**config.mk**
```make
export PLATFORM = ihp-sg13g2
export DESIGN_NAME = hslp_mul_seq
export DESIGN_NICKNAME = d
export VERILOG_FILES = /design/src/rtl/hslp_pkg.sv /design/src/rtl/hslp_pp4.sv /design/src/rtl/hslp_mul_seq.sv
export SDC_FILE = /design/constraint.sdc
export NUM_CORES = 1
export LEC_CHECK = 0
export ABC_AREA = 1
export BUFFER_PORTS_ARGS = -buffer_cell sg13g2_buf_2
export CAP_MARGIN = 20
export CORE_MARGIN = 20
export CORE_UTILIZATION = 43
export CTS_CLUSTER_DIAMETER = 60
export DETAILED_ROUTE_END_ITERATION = 12
export PLACE_DENSITY_LB_ADDON = 0.2
export REMOVE_ABC_BUFFERS = 1
export SLEW_MARGIN = 40
export SYNTH_ARGS = -nofsm -noshare
export SYNTH_HDL_FRONTEND = slang
export SYNTH_SLANG_ARGS = --single-unit
```
**constraint.sdc**
```tcl
create_clock -name clk -period 3.3 [get_ports clk]
set_clock_uncertainty 0.05 [all_clocks]
set_input_delay 0.66 -clock clk [delete_from_list [all_inputs] [get_ports clk]]
set_output_delay 0.66 -clock clk [all_outputs]
set_load 0.02 [all_outputs]
```
**src/rtl/hslp_pkg.sv**
```systemverilog
// Shared constants and types for the sequential chunked approximate multiplier.
// The chunk width is fixed at 4 bits so that hslp_pp4 stays a small swappable cell.
package hslp_pkg;

   localparam int CHUNK = 4;

   localparam logic [1:0] MODE_EXACT = 2'd0;
   localparam logic [1:0] MODE_LOW   = 2'd1;
   localparam logic [1:0] MODE_ALL   = 2'd2;

   typedef enum logic [1:0] {
      IDLE = 2'd0,
      RUN  = 2'd1,
      DONE = 2'd2
   } state_t;

   // Mode 3 is reserved and decodes the same as exact.
   function automatic logic approx_sel(input logic [1:0] mode, input logic low_half);
      case (mode)
         MODE_LOW: approx_sel = low_half;
         MODE_ALL: approx_sel = 1'b1;
         default:  approx_sel = 1'b0;
      endcase
   endfunction

endpackage

```
**src/rtl/hslp_pp4.sv**
```systemverilog
// 4x4 unsigned partial product; when approx is set the DROP low bits are cleared.
// This is the single definition of the approximation, kept separate so the cell can be replaced.
module hslp_pp4
   import hslp_pkg::*;
#(
   parameter int DROP = 2
) (
   input  logic [CHUNK-1:0]   x,
   input  logic [CHUNK-1:0]   y,
   input  logic               approx,
   output logic [2*CHUNK-1:0] pp
);

   if (DROP < 0 || DROP > 7) begin : g_bad_drop
      $error("hslp_pp4: DROP must be in 0..7");
   end

   localparam logic [2*CHUNK-1:0] KEEP = ~(2*CHUNK)'((1 << DROP) - 1);

   logic [2*CHUNK-1:0] exact;

   assign exact = {{CHUNK{1'b0}}, x} * {{CHUNK{1'b0}}, y};
   assign pp    = approx ? (exact & KEEP) : exact;

endmodule

```
**src/rtl/hslp_mul_seq.sv**
```systemverilog
// Multi-cycle WIDTHxWIDTH unsigned multiplier: one 4x4 partial product per cycle,
// a-chunk index fastest, accumulated into a 2*WIDTH-bit result.
module hslp_mul_seq
   import hslp_pkg::*;
#(
   parameter int WIDTH = 8,
   parameter int DROP  = 2
) (
   input  logic               clk,
   input  logic               rst_n,
   input  logic               in_valid,
   output logic               in_ready,
   input  logic [WIDTH-1:0]   a,
   input  logic [WIDTH-1:0]   b,
   input  logic [1:0]         mode,
   output logic               out_valid,
   input  logic               out_ready,
   output logic [2*WIDTH-1:0] prod
);

   localparam int N  = WIDTH / CHUNK;
   localparam int NN = N * N;
   localparam int KW = (NN > 2) ? $clog2(NN) : 1;
   localparam int PW = 2 * WIDTH;

   if ((WIDTH % CHUNK) != 0 || WIDTH < 8) begin : g_bad_width
      $error("hslp_mul_seq: WIDTH must be a multiple of 4 and at least 8");
   end

   state_t            state, state_nxt;
   logic [WIDTH-1:0]  a_q, b_q;
   logic [1:0]        mode_q;
   logic [KW-1:0]     k;
   logic [PW-1:0]     acc, prod_q;

   logic [KW-1:0]     ci, cj;
   logic [KW:0]       ij;
   logic [KW+2:0]     sh;
   logic [CHUNK-1:0]  a_chunk, b_chunk;
   logic              approx_k;
   logic [2*CHUNK-1:0] pp;
   logic [PW-1:0]     acc_sum;
   logic              accept, last;

   // Handshakes: a transfer happens on a rising edge where valid && ready are both high.
   // The producer holds in_valid and operands until in_ready; prod is stable while
   // out_valid && !out_ready.
   assign in_ready  = (state == IDLE);
   assign out_valid = (state == DONE);
   assign prod      = prod_q;
   assign accept    = in_valid && in_ready;
   assign last      = (k == KW'(NN - 1));

   assign ci      = k % KW'(N);
   assign cj      = k / KW'(N);
   assign ij      = {1'b0, ci} + {1'b0, cj};
   assign sh      = (KW+3)'(ij) * (KW+3)'(CHUNK);
   assign a_chunk = CHUNK'(a_q >> (ci * CHUNK));
   assign b_chunk = CHUNK'(b_q >> (cj * CHUNK));
   assign approx_k = approx_sel(mode_q, ij < (KW+1)'(N));

   hslp_pp4 #(.DROP(DROP)) u_pp4 (
      .x      (a_chunk),
      .y      (b_chunk),
      .approx (approx_k),
      .pp     (pp)
   );

   assign acc_sum = acc + (PW'(pp) << sh);

   always_ff @(posedge clk or negedge rst_n) begin
      if (!rst_n) state <= IDLE;
      else        state <= state_nxt;
   end

   always_comb begin
      state_nxt = state;
      case (state)
         IDLE:    if (in_valid)  state_nxt = RUN;
         RUN:     if (last)      state_nxt = DONE;
         DONE:    if (out_ready) state_nxt = IDLE;
         default:                state_nxt = IDLE;
      endcase
   end

   // prod_q is loaded only at the final partial product so it holds the last
   // result while the next transaction is accumulating.
   always_ff @(posedge clk or negedge rst_n) begin
      if (!rst_n) begin
         a_q    <= '0;
         b_q    <= '0;
         mode_q <= MODE_EXACT;
         k      <= '0;
         acc    <= '0;
         prod_q <= '0;
      end else if (accept) begin
         a_q    <= a;
         b_q    <= b;
         mode_q <= mode;
         k      <= '0;
         acc    <= '0;
      end else if (state == RUN) begin
         acc <= acc_sum;
         k   <= k + 1'b1;
         if (last) prod_q <= acc_sum;
      end
   end

endmodule

```
### After elaboration in Yosys (flattened, before gate mapping)

Cells that the tools add are included.

* logic and storage cells: 39
* output and inout port bits: 18
* input bits: 22
* register bits after elaboration: 54

* shift-type cells: 3
* add/subtract/negate cells: 3
* muxes and demuxes: 10
* order comparisons: 1
* reductions and logical operators: 5
* bitwise logic cells: 1
* multipliers: 1
* eq/ne operators: 8

Operator list (number)
* $mux W16: 2
* $add A16 B16 Y16: 1
* $shl A8 B4 Y16: 1
* $shr A8 B3 Y4: 2
* $mux W2: 6
* $mul A4 B4 Y8: 1
* $eq A2 B2 Y1 const B: 3
* $pmux W2 S3: 1
* $reduce_and A3 Y1: 2
* $eq A2 B1 Y1 const B: 2
* $ne A2 B2 Y1 const B: 2
* $add A1 B1 Y2: 1
* $add A2 B1 Y2 const B: 1
* $logic_not A2 Y1: 1
* $lt A2 B2 Y1 const B: 1
* $ne A2 B1 Y1 const B: 1
* $pmux W1 S2: 1
* $reduce_bool A2 Y1: 1
* $logic_and A1 B1 Y1: 1
* $not A1 Y1: 1

### Logic depth before layout (Yosys ltp)

Gate-level depths: netlist of run 1.

* word-level depth: 8
* depth in mapped cells: 35
* depth with buffers taken out: 34

### Hierarchy

A second synthesis of run 1 with hierarchy kept.

* cell total of the unflattened synthesis: 395
* area total of the unflattened synthesis: 5932.8 um2

Modules (own cells, without submodules)
* hslp_mul_seq: cells an instance 309, sequential area each 2645.4 um2, instances 1, area each 5132.6 um2
* hslp_pp4: cells an instance 86, sequential area each 0.0 um2, instances 1, area each 800.2 um2

### Worst setup path before layout of run 1

No wires, ideal clock.

* path type: reg2reg
* start: reg k[0]
* end: reg prod_q[14], in the netlist prod[14]
* data arrival time: 2.405 ns
* clock period less this slack: 2.572 ns
* path slack: 0.728 ns
* cell stages (with the launch flop): 30
* buffers on the path: 1
* setup time: 0.117 ns
* required time: 3.133 ns
* cells stage by stage: dfrbpq_1 -> buf_16 -> nor2_2 -> nand2b_2 -> nor2_2 -> inv_2 -> o21ai_1 -> xor2_1 -> xor2_1 -> xnor2_1 -> inv_2 -> nor2_2 -> nor2_2 -> xnor2_1 -> nand2_2 -> a21oi_1 -> a21oi_2 -> o21ai_1 -> nand2_2 -> nand2_2 -> nand2_2 -> nand2_2 -> nand3_1 -> nand2_2 -> nand3_1 -> nand2_2 -> nand2_1 -> nand2_1 -> nand3_1 -> nand2_1

* cells in the longest elaborated chain, start to end: 6
* elaborated cells on any way between the ends: 10
* classes of those cells: add/sub: 2; mul: 1; order compare: 1; eq/ne: 1; shift: 2; mux: 2; reduce/logical: 1

RTL lines
* start, declared: line hslp_mul_seq.sv:33 `logic [KW-1:0] k;`
* start signal, assigned: line hslp_mul_seq.sv:104 `k <= k + 1'b1;`
* branches (longest 6 deep; another with $add A16 B16 Y16)
* end signal, assigned: line hslp_mul_seq.sv:105 `if (last) prod_q <= acc_sum;`
* end, declared: line hslp_mul_seq.sv:34 `logic [PW-1:0] acc, prod_q;`

Parallel ways; which one is timed is not known.
A chain may end at the register's enable or synchronous reset.

### Worst setup path in the final report of run 1

* start: reg k[1]
* end: reg prod_q[14], in the netlist prod[14]

* cells in the longest elaborated chain, start to end: 6
* elaborated cells on any way between the ends: 10
* classes of those cells: add/sub: 2; mul: 1; order compare: 1; eq/ne: 1; shift: 2; mux: 2; reduce/logical: 1

RTL lines
* branches (longest 6 deep; another with $add A16 B16 Y16)

Parallel ways; which one is timed is not known.

==> results.md, run 1 <==
- Status: completed
- Fill count: 886
- Vias: 2889
- Max cap viols: 0
- Routed wire length on Metal3: 4.71 mm
- Total wire length: 11.0 mm
- Worst-Skew Late Latency: 0.24 ns
- Fin crit period: 2.96 ns
- DRC Markers: 0
- Ant diodes: 0
- Post-Syn Area: 6360 µm²
- Crit Path Max Fanout: 8
- Final period utilization: 0.898
- First-pass GRT wire length: 17.9 mm
- Max Transition Viols Final: 0
- Setup TNS: 0 ns
- H-Tree Depth: 3
- Reg2Reg Setup Slack: 0.34 ns
- Critical-path top delay cell: dfrbpq_1
- Vias in the first global route: 2986
- CP most frequent cell: nand2_2
- Hold Buf Count CTS: 0
- Hold-critical path depth: 2
- Crit path required time: 3.37 ns
- Area delta synth->final: 7.96%
- Grt total ovfl: 0
- Die area: 26100 µm²
- Largest net degree at the start of global routing: 9
- Share of cells above drive strength 1: 0.197
- Crit path depth: 30
- Post-Synthesis Cells: 455
- Setup CP Type: reg -> reg
- First DRT Iteration DRCs: 112
- Final HPWL DP: 8.87 mm
- Clock transition at path regs: 0.05 ns
- Metal2 wire length: 6.07 mm
- Sequential area share after synthesis: 0.416
- YS warnings: 1
- CTS tree: built
- Setup crit end kind: register
- CP bufs+invs: 4
- Tap cells: 0
- Setup crit start kind: register
- Root buffer cell: buf_4
- Synthesized flop and latch total: 54
- Floorplan die width: 162 µm
- Tot GR Track Use: 0.0594
- Clock sinks: 54
- Max Freq: 337 MHz
- Area of the core: 14200 µm²
- CP delay by family, top: simple AND/OR/NAND/NOR gates
- Cells on worst reg2reg path: 30
- Die Height: 162 µm
- Nets: 541
- Port buffer count: 39
- Max-fanout violation count: 0
- TritonCTS Buffers: 9
- CTS Buffer Depth: 2
- Hold Slack: 0.241 ns
- Mapped Avg Cell Area: 14.0 µm²
- Final setup violation count: 0
- Drt pass-1 iters: 5
- I/O pin count: 40
- RSZ-0062 raised after global routing: false
- Relative slew slack: 0.824
- DR WL Metal4: 193 µm
- Vias per std cell: 5.57
- Cell variety after synth: 29
- Final Hold Viols: 0
- Starting Density: 0.447
- CP arrival: 3.04 ns
- Worst slew pin tran: 0.441 ns
- Drt wl/cell: 21.1 µm
- Worst hold path type: reg -> reg
- Initial antenna violation count: 0
- Antenna Violating Nets Remaining: 0
- GP Congestion: 0.498
- # rows: 31
- CP peak stage delay: 0.20 ns
worst register-to-register path, delay by kind of cell, from the launching register on:
family,cells,stage delay [ns]
xor gates and xnor gates,4,0.61
AOI/OAI and AO/OA,4,0.44
and+or+nand+nor,18,1.26
buffers and inverters,4,0.30
DFF,1,0.20
metrics by stage:
step | worst slack (ns) | instances | cell area (µm²) | util
after global routing | 0.000300 | 519 | 6870 | 0.483
after floorplan | 0.670 | 446 | 6200 | -
after detailed placement | 0.353 | 506 | 6710 | 0.472
after global placement | 0.424 | 506 | 6710 | 0.472
final | 0.335 | 519 | 6870 | 0.483
after CTS | 0.332 | 517 | 6850 | 0.482
sequential cells by signal, summed over array words and instances, names as in the netlist:
| signal | flops |
|---|---|
| acc | 16 |
| prod | 16 |
| a_q | 8 |
| b_q | 8 |
| k | 2 |
| mode_q | 2 |
| state | 2 |
timing repair:
action                                  in CTS  in global routing
setup buffers                                0                  2
resized for setup                            0                  0
hold endpoints to repair                     0                  0
endpoints found under the setup margin       0                  1
synth_stat cells:
cell type	number	area share
a21o_1	6	0.012
a21oi_1	18	0.026
a21oi_2	4	0.0091
a22oi_1	2	0.0034
and2_1	4	0.0057
buf_1	5	0.0057
buf_16	2	0.014
buf_2	1	0.0014
buf_8	1	0.0037
dfrbpq_1	54	0.42
inv_1	49	0.042
inv_2	7	0.0080
inv_4	1	0.0017
inv_8	1	0.0029
mux2_1	20	0.057
nand2_1	98	0.11
nand2_2	26	0.044
nand2b_1	13	0.019
nand2b_2	1	0.0023
nand3_1	29	0.041
nand4_1	1	0.0017
nor2_1	33	0.038
nor2_2	12	0.021
nor2b_1	13	0.019
nor3_1	2	0.0029
o21ai_1	30	0.043
or2_1	1	0.0014
xnor2_1	14	0.032
xor2_1	7	0.016
placed cells by master, fill, tap and decap left out, types with 2 or more instances in the layout:
master,n
a21o_1,6
a21oi_1,18
a21oi_2,4
a22oi_1,2
and2_1,4
buf_1,21
buf_2,41
buf_4,9
dfrbpq_1,54
inv_1,51
inv_2,7
mux2_1,20
nand2_1,98
nand2_2,26
nand2b_1,13
nand3_1,29
nor2_1,33
nor2_2,12
nor2b_1,13
nor3_1,2
o21ai_1,30
xnor2_1,14
xor2_1,7
routing by layer:
metal,GRT usage,part of all wire
Metal5,0,0
Metal4,0,0.018
Metal3,0.0966,0.43
Metal2,0.147,0.55
cell type report:
cell class | count | area [µm²] | area share
repair buffers | 62 | 524 | 0.0763
flip-flops and latches | 54 | 2650 | 0.385
clock inverters | 2 | 10.9 | 0.00158
clock buffers | 9 | 131 | 0.0190
inverters | 58 | 347 | 0.0504
multi-input cells | 334 | 3210 | 0.468
cells by family (layout without fill, tap and decap cells):
logic type      count (synthesis)  in the layout  share of synthesized area
mux                            20             20                     0.0570
xor+xnor                       21             21                     0.0479
flops                          54             54                      0.416
buf+inv                        67            131                     0.0796
compound gates                 60             60                     0.0929
simple gates                  233            233                      0.307
worst paths after layout:
path	from	end
worst max-delay path	k[1]	prod[14]
worst max register to register	k[1]	prod[14]
max in group asynchronous	rst_n	b_q[5]
min in group asynchronous	rst_n	acc[9]
worst min-delay path	prod[6]	prod[6]
worst min register to register	prod[6]	prod[6]
Power of run 1 is left out: the tool's default activity adds up to more than one toggle a clock period on the data nets, which glitch-free logic cannot reach.
==> run 2, diff against run 1 <==
--- a/config.mk
+++ b/config.mk
@@ -7,7 +7,7 @@
 export LEC_CHECK = 0
 export ABC_AREA = 1
 export BUFFER_PORTS_ARGS = -buffer_cell sg13g2_buf_2
-export CAP_MARGIN = 20
+export CAP_MARGIN = 10
 export CORE_MARGIN = 20
 export CORE_UTILIZATION = 43
 export CTS_CLUSTER_DIAMETER = 60
==> constraint.sdc (replaced) <==
create_clock -name clk -period 3 [get_ports clk]
set_clock_uncertainty 0.05 [all_clocks]
set_input_delay 0.6 -clock clk [delete_from_list [all_inputs] [get_ports clk]]
set_output_delay 0.6 -clock clk [all_outputs]
set_load 0.02 [all_outputs]
==> run 2 against run 1 <==
Against the previous run:
- fmax is 5.0% higher
- critical path depth is 3 higher
- routed wire length increased by 0.56%
- critical path type unchanged
- largest cell class unchanged
==> results.md, run 2 (synthesis gave the netlist of run 1 again) <==
- Status: completed
- Clock sinks: 54 (unchanged)
- Initial antenna violation count: 0 (unchanged)
- Setup crit start kind: register
- H-Tree Depth: 3 (unchanged)
- Fin crit period: 2.82 ns (-0.141 ns)
- Fill count: 866 (-2.3%)
- Reg2Reg Setup Slack: 0.18 ns (-0.16 ns)
- Hold path start: prod[6]
- GP Congestion: 0.497 (-0.12%)
- CP peak stage delay: 0.21 ns (about the same)
- Setup crit end kind: register
- Drt pass-1 iters: 4 (-1)
- Largest net degree at the start of global routing: 9 (unchanged)
- Crit path required time: 3.08 ns (-0.29 ns)
- Cells on worst reg2reg path: 33 (+10%)
- CP most frequent cell: nand2_2
- CP arrival: 2.90 ns (-0.14 ns)
- Starting Density: 0.447 (unchanged)
- Vias: 2985 (+3.3%)
- Die area: 26100 µm² (unchanged)
- Nets: 565 (+4.4%)
- CTS Buffer Depth: 2 (unchanged)
- I/O pin count: 40 (unchanged)
- # rows: 31 (unchanged)
- Final Hold Viols: 0 (unchanged)
- Max cap viols: 0 (unchanged)
- Max Freq: 354 MHz (+5.0%)
- Most frequent cells in the layout: nand2_1, dfrbpq_1, inv_1
- Total wire length: 11.0 mm (+0.56%)
- Setup CP Type: reg -> reg
- Worst R2R Start: k[1]
- Ant diodes: 0 (unchanged)
- Multi-input logic area: 3220 µm² (+0.40%)
- Clock transition at path regs: 0.05 ns (about the same)
- First-pass GRT wire length: 17.4 mm (-2.7%)
- Tot GR Track Use: 0.0583 (-0.00110)
- Drt wl/cell: 20.3 µm (-3.9%)
- Tap cells: 0 (unchanged)
- Worst r2r dst: prod[14]
- Worst-Skew Late Latency: 0.24 ns (about the same)
- Final HPWL DP: 8.65 mm (-2.4%)
- Storage element area: 2650 µm² (+0.14%)
- Max-fanout violation count: 0 (unchanged)
- Hold-critical path depth: 2 (unchanged)
- Final setup violation count: 0 (unchanged)
- Worst hold path type: reg -> reg
- Vias in the first global route: 2993 (+0.23%)
- Setup TNS: 0 ns (unchanged)
- Root buffer cell: buf_4
- Share of cells above drive strength 1: 0.197 (+0.000522)
- Area delta synth->final: 11.3%
- Commonest non-fill, non-tap cell in the layout: nand2_1
- Critical-path top delay cell: dfrbpq_2
- TritonCTS Buffers: 9 (unchanged)
- Max Transition Viols Final: 0 (unchanged)
- CTS tree: built
- Antenna Violating Nets Remaining: 0 (unchanged)
- Final period utilization: 0.941 (+0.0427)
- Worst slew pin tran: 0.428 ns (-0.0126 ns)
- Die Height: 162 µm (unchanged)
- Relative slew slack: 0.829 (+0.00504)
- DRC Markers: 0 (unchanged)
- Port buffer count: 39 (unchanged)
- Hold endpoint: prod[6]
- Floorplan die width: 162 µm (unchanged)
- Vias per std cell: 5.50 (-1.2%)
- First DRT Iteration DRCs: 86 (-23%)
- Crit Path Max Fanout: 5 (-3)
- Area of the core: 14200 µm² (unchanged)
- Grt total ovfl: 0 (unchanged)
## run 2: cell types whose count changed in the layout (fill, tap and decap cells not counted), sizes merged
cell / change
buf: +24
## run 2: final cells by class
cell class	count	area share
clock buffer	9	0.0184
clock inverter	2	0.00154
inverter	58	0.0500
multi-input combinational	334	0.455
sequential	54	0.374
timing repair buffer	86	0.101
## run 2: through the flow
step | instances | instance area, µm² | hold slack, ns | utilization | setup slack, ns
floorplan | 446 | 6200 | 0.218 | - | 0.370
finish | 543 | 7080 | 0.242 | 0.498 | 0.177
detailed placement | 509 | 6730 | 0.230 | 0.473 | 0.0672
global route | 543 | 7080 | 0.268 | 0.498 | -0.0411
CTS | 520 | 6870 | 0.245 | 0.483 | 0.0573
global placement | 509 | 6730 | 0.229 | 0.473 | 0.147
## run 2: routing by layer
metal   global-route usage  up-vias  wire, µm
Metal1                   -     1654         -
Metal2               0.143     1294      6120
Metal3              0.0953       37      4710
Metal4                   0        0       209
Metal5                   0        -         0
## run 2: how the worst max path moves through the flow
stage | start | endpoint | slack [ns] | depth (start not counted)
2_1_floorplan | k[1] | prod[14] | 0.37 | 29
3_3_place_gp | k[1] | prod[14] | 0.15 | 30
3_5_place_dp | k[1] | prod[14] | 0.07 | 30
4_1_cts | k[1] | prod[14] | 0.06 | 30
5_1_grt | k[1] | prod[14] | -0.04 | 33
6_report | k[1] | prod[14] | 0.18 | 33
## run 2: worst max-delay path, delay by kind of cell (launching register included)
kind	cells	cell delay, ns
simple gates	25	1.73
compound gates	4	0.49
buf+inv	4	0.24
flops	1	0.21
## run 2: timing repair
action / in CTS / in global routing
hold buffers: 0 / 0
setup buffers: 0 / 23
setup endpoints to repair: 0 / 10
resized for setup: 0 / 10
Power of run 2 is left out for the same reason.
==> run 3, diff against run 2 <==
--- a/config.mk
+++ b/config.mk
@@ -9,7 +9,7 @@
 export BUFFER_PORTS_ARGS = -buffer_cell sg13g2_buf_2
 export CAP_MARGIN = 10
 export CORE_MARGIN = 20
-export CORE_UTILIZATION = 43
+export CORE_UTILIZATION = 60
 export CTS_CLUSTER_DIAMETER = 60
 export DETAILED_ROUTE_END_ITERATION = 12
 export PLACE_DENSITY_LB_ADDON = 0.2
==> run 3 against run 2 <==
Against the previous run:
- die area shrank 22%
- worst setup slack got worse by 0.075 ns
- routed wire length fell by 1.1%
- sequential share of layout area is 0.42 points lower
- first-iteration DRC count is 48% higher
- critical endpoint is now acc[14]
- final area up 1.1%
- sequential cell count stayed put
- critical path depth is 4 lower
- worst hold slack gained 0.0045 ns
- largest cell class unchanged
==> results.md, run 3 (synthesis gave the netlist of run 1 again) <==
- Vias: 3012 (+0.90%)
- Dpl cell area: 6720 µm² (-0.22%)
- Cells on worst reg2reg path: 29 (-12%)
- Max Freq: 345 MHz (-2.6%)
- H-Tree Depth: 3 (unchanged)
- Max Transition Viols Final: 0 (unchanged)
- Die area: 20400 µm² (-22%)
- Vias per std cell: 5.52 (+0.35%)
- Vias in the first global route: 2911 (-2.7%)
- CTS Buffer Depth: 2 (unchanged)
- RSZ-0062 raised after global routing: true
- Final HPWL DP: 8.48 mm (-1.9%)
- CP peak stage delay: 0.21 ns (about the same)
- Most frequent cells in the layout: nand2_1, dfrbpq_1, inv_1
- First DRT Iteration DRCs: 127 (+48%)
- Max cap viols: 0 (unchanged)
- Ant diodes: 0 (unchanged)
- CTS tree: built
- Worst-Skew Late Latency: 0.23 ns (about the same)
- Status: completed
- Max-fanout violation count: 0 (unchanged)
- Tap cells: 0 (unchanged)
- Worst r2r dst: acc[14]
- Drt pass-1 iters: 4 (unchanged)
- DRC Markers: 0 (unchanged)
- Metal2 wire length: 5.93 mm (-3.1%)
- CP arrival: 2.97 ns (+0.07 ns)
- First-pass GRT wire length: 17.0 mm (-2.4%)
- Starting Density: 0.630 (+0.183)
- GP Congestion: 0.492 (-1.0%)
- Final period utilization: 0.966 (+0.0249)
- Setup CP Type: reg -> reg
- Initial antenna violation count: 0 (unchanged)
- I/O pin count: 40 (unchanged)
- DR WL Metal4: 565 µm (+170%)
- Clock sinks: 54 (unchanged)
- Critical-path top delay cell: dfrbpq_2
- Worst hold path type: reg -> reg
- Root buffer cell: buf_4
- Antenna Violating Nets Remaining: 0 (unchanged)
- Hold Buf Count CTS: 0 (unchanged)
- Tot GR Track Use: 0.0738 (+0.0156)
- Clock transition at path regs: 0.05 ns (about the same)
- Die Height: 143 µm (-12%)
- Worst R2R Start: k[1]
- Cell area after layout: 7160 µm² (+1.1%)
- Area delta synth->final: 12.5%
- Routed wire length on Metal3: 4.35 mm (-7.7%)
- Final Hold Viols: 0 (unchanged)
- Setup crit end kind: register
- Worst slew pin tran: 0.471 ns (+0.0424 ns)
- Share of cells above drive strength 1: 0.223 (+0.0264)
- Relative slew slack: 0.812 (-0.0169)
- Setup crit start kind: register
- Fin crit period: 2.90 ns (+0.0748 ns)
- Critical Path End: acc[14]
- Commonest non-fill, non-tap cell in the layout: nand2_1
- CP most frequent cell: nand2_2
- Crit path required time: 3.07 ns (about the same)
- Worst Setup SP: k[1]
- Floorplan die width: 143 µm (-12%)
- Port buffer count: 39 (unchanged)
- TritonCTS Buffers: 9 (unchanged)
- Grt total ovfl: 0 (unchanged)
- Largest net degree at the start of global routing: 9 (unchanged)
- Total wire length: 10.9 mm (-1.1%)
- Nets: 568 (+0.53%)
- Area of the core: 10100 µm² (-29%)
- Crit Path Max Fanout: 5 (unchanged)
- Final setup violation count: 0 (unchanged)
- Reg2Reg Setup Slack: 0.10 ns (-0.07 ns)
- # rows: 26 (-16%)
- Drt wl/cell: 20.0 µm (-1.7%)
[run 3: worst max-delay path: cells and delay by family, from the launching register on]
kind	cells	cell delay (ns)
flops	1	0.21
buf+inv	5	0.38
xor+xnor	3	0.50
compound gates	4	0.43
simple gates	17	1.21
[run 3: how the worst min path moves through the flow]
stage	slack (ns)	endpoint	depth (start not counted)	start
finish	0.25	prod[14]	2	prod[14]
global route	0.26	prod[12]	2	prod[12]
CTS	0.25	prod[14]	2	prod[14]
detailed placement	0.24	prod[14]	2	prod[14]
global placement	0.23	prod[6]	2	prod[6]
floorplan	0.22	acc[12]	2	acc[12]
[run 3: stage by stage]
stage	setup TNS (ns)	std cells	hold WS [ns]	setup slack, ns	util
6_report	0	546	0.246	0.102	0.709
5_1_grt	-0.442	546	0.262	-0.101	0.709
4_1_cts	0	518	0.250	0.0349	0.680
3_5_place_dp	0	507	0.235	0.0499	0.666
3_3_place_gp	0	507	0.227	0.143	0.666
2_1_floorplan	0	446	0.218	0.370	-
[run 3: timing repair]
item	4_1_cts	5_1_grt
setup buffers	0	28
setup endpoints to repair	0	12
gates resized for setup	0	19
[run 3: metal layers]
layer | vias up | global-route usage | share of wire
Metal1 | 1659 | - | -
Metal2 | 1272 | 0.192 | 0.54
Metal3 | 76 | 0.113 | 0.40
Metal4 | 5 | 0 | 0.052
Metal5 | - | 0 | 0.0064
[run 3: area by class of cell]
class / instances / area (µm²)
timing repair buffer: 89 / 746
clock buffer: 9 / 131
fill: 507 / 2930
inverter: 58 / 354
multi-input combinational: 334 / 3270
sequential: 54 / 2650
clock inverter: 2 / 10.9
Power of run 3 is left out for the same reason.
